File: config.mk
export PLATFORM = ihp-sg13g2
export DESIGN_NAME = onehot_pulse_decoder_flat
export DESIGN_NICKNAME = d
export VERILOG_FILES = /design/src/rtl/onehot_pulse_decoder_if.sv /design/src/rtl/onehot_pulse_decoder.sv /design/src/flat_wrapper.sv
export SDC_FILE = /design/constraint.sdc
export NUM_CORES = 1
export LEC_CHECK = 0
export BUFFER_PORTS_ARGS = -buffer_cell sg13g2_buf_4
export CORE_MARGIN = 30
export CORE_UTILIZATION = 30
export CTS_CLUSTER_SIZE = 5
export DETAILED_ROUTE_END_ITERATION = 8
export PLACE_DENSITY = 0.59
export SLEW_MARGIN = 20
export SYNTH_ARGS = -nofsm -noshare
export SYNTH_HDL_FRONTEND = slang
export SYNTH_SLANG_ARGS = --single-unit
export TNS_END_PERCENT = 50
File: constraint.sdc
create_clock -name clk -period 1 [get_ports clk]
set_input_delay 0.1 -clock clk [delete_from_list [all_inputs] [get_ports clk]]
set_output_delay 0.1 -clock clk [all_outputs]
set_load 0.01 [all_outputs]
File: src/rtl/onehot_pulse_decoder_if.sv
// Encoded-index handshake bus feeding onehot_pulse_decoder.
// master drives code_in/code_valid, slave answers with code_ready.
interface onehot_pulse_decoder_if #(
    parameter int CODE_W = 2
);
    logic [CODE_W-1:0] code_in;
    logic              code_valid;
    logic              code_ready;

    modport master (
        output code_in,
        output code_valid,
        input  code_ready
    );

    modport slave (
        input  code_in,
        input  code_valid,
        output code_ready
    );
endinterface

File: src/rtl/onehot_pulse_decoder.sv
// onehot_pulse_decoder: buffers encoded indices in a small FIFO and replays each
// one as a fixed-width one-hot pulse followed by a fixed all-zero gap.
// Optional feature: define ONEHOT_HIST_EN to add per-code saturating pop
// counters readable through hist_sel/hist_cnt.
module onehot_pulse_decoder #(
    parameter int CODE_W       = 2,
    parameter int PULSE_CYCLES = 3,
    parameter int GAP_CYCLES   = 1,
    parameter int FIFO_DEPTH   = 4,
    localparam int OUT_W       = 2 ** CODE_W,
    localparam int LVL_W       = $clog2(FIFO_DEPTH) + 1
) (
    input  logic                  clk,
    input  logic                  rst_n,
    onehot_pulse_decoder_if.slave code_bus,
    output logic [OUT_W-1:0]      onehot_out,
    output logic                  strobe,
    output logic                  busy,
    output logic [LVL_W-1:0]      fifo_level
`ifdef ONEHOT_HIST_EN
    ,
    input  logic [CODE_W-1:0]     hist_sel,
    output logic [7:0]            hist_cnt
`endif
);

    localparam int PTR_W   = $clog2(FIFO_DEPTH);
    localparam int CNT_MAX = (PULSE_CYCLES > GAP_CYCLES) ? PULSE_CYCLES : GAP_CYCLES;
    localparam int CNT_W   = (CNT_MAX > 1) ? $clog2(CNT_MAX) : 1;
    localparam logic [CNT_W-1:0] PULSE_LAST = CNT_W'(PULSE_CYCLES - 1);
    localparam logic [CNT_W-1:0] GAP_LAST   = CNT_W'((GAP_CYCLES > 0) ? GAP_CYCLES - 1 : 0);

    typedef enum logic [1:0] {
        IDLE,
        DRIVE,
        GAP
    } state_t;

    state_t            state;
    logic [CNT_W-1:0]  cnt;

    logic [CODE_W-1:0] mem [FIFO_DEPTH];
    logic [PTR_W-1:0]  wr_ptr;
    logic [PTR_W-1:0]  rd_ptr;
    logic              full;
    logic              empty;
    logic              push;
    logic              pop;
    logic              pulse_end;
    logic              gap_end;
    logic [CODE_W-1:0] head;

    assign full                = (fifo_level == LVL_W'(FIFO_DEPTH));
    assign empty               = (fifo_level == '0);
    assign code_bus.code_ready = !full;
    assign push                = code_bus.code_valid && !full;
    assign head                = mem[rd_ptr];
    assign busy                = (state != IDLE) || !empty;

    // Decide whether the FSM takes the FIFO head this cycle.
    always_comb begin
        pulse_end = (state == DRIVE) && (cnt == PULSE_LAST);
        gap_end   = (state == GAP) && (cnt == GAP_LAST);
        pop       = 1'b0;
        if (!empty) begin
            if (state == IDLE || gap_end) begin
                pop = 1'b1;
            end else if (pulse_end && GAP_CYCLES == 0) begin
                // With no gap the pulse end is itself the reload point.
                pop = 1'b1;
            end
        end
    end

    // FIFO storage, pointers and occupancy.
    always_ff @(posedge clk) begin
        if (!rst_n) begin
            wr_ptr     <= '0;
            rd_ptr     <= '0;
            fifo_level <= '0;
        end else begin
            if (push) begin
                mem[wr_ptr] <= code_bus.code_in;
                wr_ptr      <= wr_ptr + PTR_W'(1);
            end
            if (pop) begin
                rd_ptr <= rd_ptr + PTR_W'(1);
            end
            case ({push, pop})
                2'b10:   fifo_level <= fifo_level + LVL_W'(1);
                2'b01:   fifo_level <= fifo_level - LVL_W'(1);
                default: fifo_level <= fifo_level;
            endcase
        end
    end

    // Pulse/gap sequencer with registered one-hot and strobe outputs.
    always_ff @(posedge clk) begin
        if (!rst_n) begin
            state      <= IDLE;
            cnt        <= '0;
            onehot_out <= '0;
            strobe     <= 1'b0;
        end else begin
            case (state)
                IDLE: begin
                    if (pop) begin
                        onehot_out <= OUT_W'(1) << head;
                        strobe     <= 1'b1;
                        cnt        <= '0;
                        state      <= DRIVE;
                    end else begin
                        onehot_out <= '0;
                        strobe     <= 1'b0;
                    end
                end
                DRIVE: begin
                    strobe <= 1'b0;
                    if (pulse_end) begin
                        cnt <= '0;
                        if (GAP_CYCLES > 0) begin
                            onehot_out <= '0;
                            state      <= GAP;
                        end else if (pop) begin
                            onehot_out <= OUT_W'(1) << head;
                            strobe     <= 1'b1;
                            state      <= DRIVE;
                        end else begin
                            onehot_out <= '0;
                            state      <= IDLE;
                        end
                    end else begin
                        cnt <= cnt + CNT_W'(1);
                    end
                end
                GAP: begin
                    strobe <= 1'b0;
                    if (gap_end) begin
                        cnt <= '0;
                        if (pop) begin
                            onehot_out <= OUT_W'(1) << head;
                            strobe     <= 1'b1;
                            state      <= DRIVE;
                        end else begin
                            onehot_out <= '0;
                            state      <= IDLE;
                        end
                    end else begin
                        cnt <= cnt + CNT_W'(1);
                    end
                end
                default: begin
                    state      <= IDLE;
                    cnt        <= '0;
                    onehot_out <= '0;
                    strobe     <= 1'b0;
                end
            endcase
        end
    end

`ifdef ONEHOT_HIST_EN
    logic [7:0] hist [OUT_W];

    // Per-code pop counters that saturate at 255.
    always_ff @(posedge clk) begin
        if (!rst_n) begin
            for (int unsigned i = 0; i < OUT_W; i++) begin
                hist[i] <= '0;
            end
        end else if (pop && hist[head] != 8'hFF) begin
            hist[head] <= hist[head] + 8'd1;
        end
    end

    assign hist_cnt = hist[hist_sel];
`endif

endmodule

File: src/flat_wrapper.sv
// flat-port wrapper written by rule: the top's interface ports become plain ports
module onehot_pulse_decoder_flat 
#(
    parameter int CODE_W       = 2,
    parameter int PULSE_CYCLES = 3,
    parameter int GAP_CYCLES   = 1,
    parameter int FIFO_DEPTH   = 4,
    localparam int OUT_W       = 2 ** CODE_W,
    localparam int LVL_W       = $clog2(FIFO_DEPTH) + 1
)
  (clk, rst_n, onehot_out, strobe, busy, fifo_level, code_bus_code_in, code_bus_code_valid, code_bus_code_ready);
  onehot_pulse_decoder_if #(.CODE_W(CODE_W)) code_bus_i ();
  input  logic clk;
  input  logic rst_n;
  output logic [OUT_W-1:0] onehot_out;
  output logic strobe;
  output logic busy;
  output logic [LVL_W-1:0] fifo_level;
  input wire logic [$bits(code_bus_i.code_in)-1:0] code_bus_code_in;
  input wire logic [$bits(code_bus_i.code_valid)-1:0] code_bus_code_valid;
  output wire logic [$bits(code_bus_i.code_ready)-1:0] code_bus_code_ready;
  assign code_bus_i.code_in = code_bus_code_in;
  assign code_bus_i.code_valid = code_bus_code_valid;
  assign code_bus_code_ready = code_bus_i.code_ready;
  onehot_pulse_decoder #(.CODE_W(CODE_W), .PULSE_CYCLES(PULSE_CYCLES), .GAP_CYCLES(GAP_CYCLES), .FIFO_DEPTH(FIFO_DEPTH)) u_core (.clk(clk), .rst_n(rst_n), .code_bus(code_bus_i), .onehot_out(onehot_out), .strobe(strobe), .busy(busy), .fifo_level(fifo_level));
endmodule
==> flow_summary.yaml, run 1 <==
worst_setup_path:
  crit_arrival_ns: 1.07
  start_kind: "register"
  critPathKind: "reg2reg"
  worstPathMaxFanout: 5
  crit_required_ns: 1.08
  endpoint_kind: "register"
  r2r_slack_ns: 0.01
cts:
  cts_max_level: 2
  cts_made_buffers: 5
  clockBufferDepth: 2
  insertion_delay_ns: 0.19
  cts_tree: "built"
  root_buffer: "buf_4"
  cts_sinks: 26
  path_clk_slew_ns: 0.05
synthesis:
  synthDistinctLibCells: 32
  syn_inst: 136
  syn_avg_cell_area_um2: 18.4
  synth-seq-cells: 26
  yosysWarningCount: 1
  yosysSeqAreaShare: 0.509
  syn_area_um2: 2500
route:
  routed_wl_mm: 4.08
  first_pass_iters: 4
  wl_metal3_mm: 1.69
  num_vias: 1076
  via_per_inst: 5.30
  postRouteAntennaNets: 0
  drc: 0
  wirelength_metal2_mm: 2.39
  drtIter0Drc: 46
  routed-wl-metal4_um: 2
  routedWlPerCell_um: 20.1
floorplan:
  die_w_um: 151
  n_tap_cell: 0
  initial_utilization: 0.304
  coreArea_um2: 8230
  die_y_um: 151
  ioPinCount: 15
  dieArea_um2: 22900
  fp-row-count: 24
finish:
  antenna_cells: 0
  fillers: 530
  nets: 208
  multi_input_area_um2: 1110
  areaGrowthSynthToFinish_pct: 26.5
  drive_above_1_share: 0.241
  seq_area_um2: 1280
global_route:
  antenna_found_initial: 0
  grt_pass1_wl_mm: 6.36
  grt_pass1_vias: 1074
  grt_start_max_net_pins: 9
  track_usage: 0.0244
  grt.overflow.total: 0
timing:
  fin_ws_ns: 0.0117
  rsz0062_at_grt: "yes"
  drv_fanout: 0
  fmax_mhz: 1010
  final-setup-viol-count: 0
  finalCritPeriodShare: 0.988
  final.setup.tns_ns: 0
  tightest_slew_ns: 0.165
  hold_viol_final: 0
  fin_crit_ns: 0.988
  final_max_slew_viol_count: 0
  clock_skew_ns: 0.00458
  slew_headroom: 0.934
placement:
  place_ws_ns: -0.0343
  routabilityCongestion: 0.472
  hpwl_mm: 3.12
  io_buffers: 14
flow_run:
  max_cap_violations: 0
pwr:
  ir_worst_vdd_uv: 3610
  pwr_density_cell_nw_per_um2: 808
  p_leak_nw: 328
hold_path:
  min_path_type: "in2reg"
outcome:
  status: "finished, final reports clean"
## layer usage
metal / GRT usage / vias to the layer above / share of wire
Metal1: - / 612 / -
Metal2: 0.0633 / 462 / 0.59
Metal3: 0.0372 / 2 / 0.41
Metal4: 0 / 0 / 0.00049
Metal5: 0 / - / 0
## synthesized netlist by cell type
| cell type | count | area share |
|---|---|---|
| a21o_1 | 3 | 0.015 |
| a21oi_1 | 10 | 0.036 |
| a221oi_1 | 2 | 0.012 |
| a22oi_1 | 2 | 0.0087 |
| and2_1 | 2 | 0.0072 |
| and3_1 | 1 | 0.0051 |
| and4_1 | 2 | 0.012 |
| buf_2 | 3 | 0.011 |
| buf_4 | 2 | 0.012 |
| buf_8 | 2 | 0.019 |
| dfrbpq_1 | 26 | 0.51 |
| inv_1 | 11 | 0.024 |
| mux2_1 | 3 | 0.022 |
| mux2_2 | 6 | 0.048 |
| mux4_1 | 2 | 0.030 |
| nand2_1 | 4 | 0.012 |
| nand2b_1 | 3 | 0.011 |
| nand3_1 | 6 | 0.022 |
| nand3b_1 | 3 | 0.015 |
| nand4_1 | 2 | 0.0087 |
| nor2_1 | 8 | 0.023 |
| nor2b_1 | 6 | 0.022 |
| nor3_1 | 2 | 0.0072 |
| nor4_1 | 4 | 0.017 |
| o21ai_1 | 12 | 0.043 |
| or3_1 | 1 | 0.0051 |
| or3_2 | 1 | 0.0058 |
| or4_1 | 1 | 0.0058 |
| or4_2 | 1 | 0.0065 |
| tiehi | 1 | 0.0029 |
| xnor2_1 | 3 | 0.017 |
| xor2_1 | 1 | 0.0058 |
## cells in the final DEF (no fill, tap or decap), drive strengths merged
| cell type | instances |
|---|---|
| a21o | 3 |
| a21oi | 10 |
| a221oi | 2 |
| a22oi | 2 |
| and2 | 2 |
| and3 | 1 |
| and4 | 2 |
| buf | 47 |
| dfrbpq | 26 |
| inv | 13 |
| mux2 | 9 |
| mux4 | 2 |
| nand2 | 4 |
| nand2b | 3 |
| nand3 | 6 |
| nand3b | 3 |
| nand4 | 2 |
| nor2 | 8 |
| nor2b | 6 |
| nor3 | 2 |
| nor4 | 4 |
| o21ai | 12 |
| or3 | 2 |
| or4 | 2 |
| tiehi | 26 |
| xnor2 | 3 |
| xor2 | 1 |
## registers in the layout, summed over array words and instances (netlist names), named ones only
name and flops:
u_core.fifo_level 3, u_core.cnt 2, u_core.strobe 1, u_core.onehot_out 4, u_core.mem 8, u_core.rd_ptr 2, u_core.wr_ptr 2, u_core.state 2
## layout make-up
| class | instances | area share |
|---|---|---|
| flip-flops and latches | 26 | 0.404 |
| multi-input cells | 91 | 0.350 |
| repair buffers | 42 | 0.141 |
| tie cells | 26 | 0.0596 |
| clock buffers | 5 | 0.0229 |
| inverters | 11 | 0.0189 |
| clock inverters | 2 | 0.00344 |
## path summary, 6_finish.rpt
path	from	to	cells after the start
setup / recovery	u_core.fifo_level[0]	u_core.mem[3][1]	6
hold reg to reg	u_core.onehot_out[0]	u_core.onehot_out[0]	2
setup reg to reg	u_core.fifo_level[0]	u_core.mem[3][1]	6
hold / removal	rst_n	u_core.state[0]	2
## worst max-delay path, stage by stage, from the launching register on
cell and delay (ns):
dfrbpq_2 0.20, nand2b_1 0.08, o21ai_1 0.08, buf_2 0.12
nor4_2 0.11, buf_2 0.12, mux2_2 0.17
## metrics by stage
| stage | std cells | hold WS, ns | cell area (µm²) | total power [mW] | utilization |
|---|---|---|---|---|---|
| floorplan | 161 | 0.187 | 2690 | 1.99 | - |
| global placement | 189 | 0.291 | 2940 | 2.13 | 0.358 |
| detailed placement | 189 | 0.291 | 2940 | 2.13 | 0.358 |
| CTS | 198 | 0.0791 | 3070 | 2.56 | 0.373 |
| global route | 203 | 0.0768 | 3170 | 2.68 | 0.385 |
| finish | 203 | 0.0879 | 3170 | 2.56 | 0.385 |
## timing repair
action,CTS,global route
gates resized for setup,3,15
pin swaps,3,0
hold buffers,0,0
setup buffers,2,5
setup endpoints to repair,5,17
## cell families after synthesis
| family | after synthesis | share of synthesized area |
|---|---|---|
| AND/OR/NAND/NOR | 47 | 0.185 |
| buffers and inverters | 18 | 0.0652 |
| flip-flops | 26 | 0.509 |
| multiplexers | 11 | 0.100 |
| XOR/XNOR | 4 | 0.0232 |
| AO/OA/AOI/OAI | 29 | 0.115 |
| other | 1 | 0.00290 |
## report_power, final
group	total (mW)	switching, mW	internal [mW]
clock	0.418	0.226	0.191
sequential	1.67	0.0592	1.61
combinational	0.475	0.209	0.266
Power figures use the tool's default switching activity.
==> inputs of run 2 (changes only) <==
Settings changed: RECOVER_POWER set to 50.
==> flow_summary.yaml, run 2 (synthesis results as in run 1) <==
floorplan:
  die_y_um: 151
  initial_utilization: 0.304
  die_w_um: 151
  dieArea_um2: 22900
  n_tap_cell: 0
  fp-row-count: 24
  coreArea_um2: 8230
  ioPinCount: 15
global_route:
  antenna_found_initial: 0
  grt_pass1_wl_mm: 6.36
  track_usage: 0.0244
  grt_pass1_vias: 1074
  grt_start_max_net_pins: 9
  grt.overflow.total: 0
cts:
  root_buffer: "buf_4"
  cts_sinks: 26
  cts_made_buffers: 5
  cts_tree: "built"
  hold_buffers: 0
  cts_max_level: 2
  clockBufferDepth: 2
  path_clk_slew_ns: 0.05
  insertion_delay_ns: 0.19
pwr:
  p_total_mw: 2.55
  p_leak_nw: 329
  pwr_density_cell_nw_per_um2: 815
  ir_worst_vdd_uv: 3620
timing:
  rsz0062_at_grt: "yes"
  final-setup-viol-count: 0
  fin_ws_ns: 0.0106
  finalCritPeriodShare: 0.989
  fin_crit_ns: 0.989
  tightest_slew_ns: 0.165
  drv_fanout: 0
  clock_skew_ns: 0.00436
  final.setup.tns_ns: 0
  fmax_mhz: 1010
  slew_headroom: 0.934
  hold_viol_final: 0
  final_max_slew_viol_count: 0
  whs_ns: 0.0879
hold_path:
  hold_depth: 2
  min_path_type: "in2reg"
finish:
  utilization: 0.380
  regMostFlops: "u_core.mem"
  areaGrowthSynthToFinish_pct: 25.0
  final_cell_mix: "tiehi, dfrbpq_1, buf_1"
  reg_top3: "u_core.mem (8), u_core.onehot_out (4), u_core.fifo_level (3)"
  antenna_cells: 0
  drive_above_1_share: 0.212
  largest_reg_flops: 8
  final_common_cell: "tiehi"
  nets: 208
route:
  wirelength_metal2_mm: 2.38
  num_vias: 1079
  highest_layer: "Metal4"
  drtIter0Drc: 50
  via_per_inst: 5.32
  routed-wl-metal4_um: 5
  routedWlPerCell_um: 20.1
  first_pass_iters: 4
  wl_metal3_mm: 1.69
  postRouteAntennaNets: 0
  routed_wl_mm: 4.07
  drc: 0
placement:
  hpwl_mm: 3.12
  io_buffers: 14
  place_ws_ns: -0.0343
  routabilityCongestion: 0.472
outcome:
  status: "finished, final reports clean"
worst_setup_path:
  worstPathMaxFanout: 5
  rr_worst_depth: 6
  start_kind: "register"
  critPathKind: "reg2reg"
  endpoint_kind: "register"
  crit_required_ns: 1.08
  crit_arrival_ns: 1.07
flow_run:
  max_cap_violations: 0
## run 2: cell count changes in the layout (fill, tap and decap cells not counted)
cell,delta
and4_2,-1
buf_4,-5
and4_1,+1
buf_1,+5
## run 2: worst max-delay path: stages (launching register included)
cell and delay, ns:
dfrbpq_2 0.20, nand2b_1 0.08, o21ai_1 0.08, buf_2 0.12, nor4_2 0.11, buf_2 0.12
mux2_2 0.17
## run 2: per-layer routing
metal | global-route usage | vias to the layer above
Metal5 | 0 | -
Metal4 | 0 | 0
Metal3 | 0.0372 | 4
Metal2 | 0.0633 | 462
Metal1 | - | 613
## run 2: final timing paths
check,from,endpoint,slack [ns]
worst max-delay path,u_core.fifo_level[0],u_core.mem[3][1],0.01
worst min-delay path,rst_n,u_core.state[0],0.09
worst max register to register,u_core.fifo_level[0],u_core.mem[3][1],0.01
worst min register to register,u_core.onehot_out[0],u_core.onehot_out[0],0.30
## run 2: final cells by class
type	instances	area, µm²
Fill cell	536	5100
Tie cell	26	189
Timing Repair Buffer	42	412
Inverter	11	59.9
Clock buffer	5	72.6
Clock inverter	2	10.9
Multi-Input combinational cell	91	1110
Sequential cell	26	1280
## run 2: power by group
group	internal [mW]	total [mW]	switching, mW
Sequential	1.61	1.67	0.0583
Clock	0.191	0.418	0.227
Combinational	0.257	0.465	0.209
Total	2.06	2.55	0.494
## run 2: timing repair
item	in CTS	in global routing
setup buffers	2	5
pin swaps	3	0
endpoints found under the setup margin	5	17
gates resized for setup	3	15
## run 2: metrics by stage
step                std cells  cell area [µm²]
finish                    203             3130
global route              203             3130
CTS                       198             3070
detailed placement        189             2940
global placement          189             2940
floorplan                 161             2690
==> inputs of run 3 (changes only) <==
Settings changed: CORE_ASPECT_RATIO set to 1.4.
==> flow_summary.yaml, run 3 (synthesis results as in run 1) <==
route:
  drc: 0
  routedWlPerCell_um: 20.7
  via_per_inst: 5.39
  postRouteAntennaNets: 0
  first_pass_iters: 4
  num_vias: 1073
  drtIter0Drc: 37
  routed_wl_mm: 4.12
worst_setup_path:
  critPathKind: "reg2reg"
  worstPathMaxFanout: 4
  cp_slowest_cell: "dfrbpq_2"
  cp_common_cell: "buf_2"
  worstPathCellList: "nand2b_1 -> o21ai_1 -> buf_2 -> nor4_2 -> buf_2 -> mux2_2"
  max_stage_delay_ns: 0.20
  crit_arrival_ns: 1.07
  endpoint_kind: "register"
  crit_required_ns: 1.08
  start_kind: "register"
cts:
  cts_made_buffers: 5
  hold_buffers: 0
  cts_max_level: 2
  clockBufferDepth: 2
  path_clk_slew_ns: 0.05
  root_buffer: "buf_4"
  cts_tree: "built"
  insertion_delay_ns: 0.19
  cts_sinks: 26
global_route:
  track_usage: 0.0253
  grt_pass1_wl_mm: 6.47
  grt.overflow.total: 0
  grt_pass1_vias: 1079
  grt_start_max_net_pins: 9
  antenna_found_initial: 0
pwr:
  switching_share: 0.196
  seqPwrFrac: 0.655
  p_switching_mw: 0.498
  pwr_density_cell_nw_per_um2: 825
  intPower_mw: 2.04
  power_frac_clock: 0.165
  combPwrFrac: 0.180
  p_leak_nw: 321
  ir_worst_vdd_uv: 4910
timing:
  finalCritPeriodShare: 0.992
  final_max_slew_viol_count: 0
  fin_crit_ns: 0.992
  fmax_mhz: 1010
  drv_fanout: 0
  clock_skew_ns: 0.00485
  final.setup.tns_ns: 0
  hold_viol_final: 0
  rsz0062_at_grt: "yes"
  final-setup-viol-count: 0
  tightest_slew_ns: 0.223
  slew_headroom: 0.911
floorplan:
  fp-row-count: 28
  dieArea_um2: 23100
  die_y_um: 168
  coreArea_um2: 8130
  die_w_um: 137
  ioPinCount: 15
  n_tap_cell: 0
  initial_utilization: 0.308
finish:
  final_common_cell: "tiehi"
  seq_area_um2: 1280
  final_cell_mix: "tiehi, dfrbpq_1, buf_1"
  multi_input_area_um2: 1100
  fillers: 553
  regMostFlops: "u_core.mem"
  drive_above_1_share: 0.196
  largest_reg_flops: 8
  areaGrowthSynthToFinish_pct: 22.9
  utilization: 0.379
  antenna_cells: 0
  layout.cells.non_filler: 199
  nets: 204
  reg_top3: "u_core.mem (8), u_core.onehot_out (4), u_core.fifo_level (3)"
placement:
  dp_cells: 189
  routabilityCongestion: 0.483
  io_buffers: 14
  hpwl_mm: 3.21
outcome:
  status: "finished, final reports clean"
flow_run:
  max_cap_violations: 0
hold_path:
  min_path_type: "in2reg"
==> run 3: changes by cell type in the layout (fill, tap and decap cells not counted) <==
| cell | change |
|---|---|
| dlygate4sd2_1 | +1 |
| buf_4 | -1 |
| nor3_2 | -1 |
| nor3_1 | +1 |
| buf_8 | -1 |
| buf_2 | -3 |
| nor2b_2 | +1 |
| nor2b_1 | -1 |
| and4_2 | +1 |
| and4_1 | -1 |
==> run 3: layer usage <==
metal / track usage / routed length (µm)
Metal3: 0.0389 / 1680
Metal4: 0 / 65
Metal5: 0 / 0
Metal2: 0.0655 / 2370
==> run 3: layout make-up <==
| cell class | instances | area share |
|---|---|---|
| tie cells | 26 | 0.0613 |
| flip-flops and latches | 26 | 0.416 |
| repair buffers | 38 | 0.117 |
| multi-input cells | 91 | 0.359 |
| inverters | 11 | 0.0195 |
| clock inverters | 2 | 0.00354 |
| clock buffers | 5 | 0.0236 |
==> run 3: power by group through the flow <==
stage	Combinational (mW)	Clock, mW	Sequential [mW]
global route	0.501	0.476	1.68
CTS	0.458	0.443	1.66
global placement	0.451	0	1.68
finish	0.456	0.419	1.66
detailed placement	0.453	0	1.68
floorplan	0.305	0	1.68
==> run 3: worst max-delay path, delay by kind of cell, from the launching register on <==
family | cells | cell delay [ns]
flip-flops | 1 | 0.20
multiplexers | 1 | 0.17
buffers and inverters | 2 | 0.23
AND/OR/NAND/NOR | 2 | 0.20
AO/OA/AOI/OAI | 1 | 0.08
==> run 3: final timing paths <==
check	slack [ns]	endpoint	cells past startpoint	start
worst max-delay path	0.008	u_core.mem[3][1]	6	u_core.fifo_level[0]
worst min-delay path	0.1	u_core.state[0]	2	rst_n
worst max register to register	0.008	u_core.mem[3][1]	6	u_core.fifo_level[0]
worst min register to register	0.30	u_core.onehot_out[1]	2	u_core.onehot_out[1]
==> run 3: timing repair <==
action	in CTS	in global routing
endpoints found under the setup margin	1	15
resized for setup	3	11
pin swaps	0	4
cloned	0	0
setup buffers	0	3
==> run 3: metrics by stage <==
stage / instance area [µm²] / total power, mW / setup WS (ns) / hold WS [ns]
finish: 3080 / 2.54 / 0.00789 / 0.0976
global route: 3080 / 2.65 / -0.0326 / 0.0846
CTS: 3030 / 2.57 / 0.0116 / 0.0838
detailed placement: 2940 / 2.14 / 0.0267 / 0.294
global placement: 2940 / 2.13 / 0.0360 / 0.291
floorplan: 2690 / 1.99 / -0.0346 / 0.187
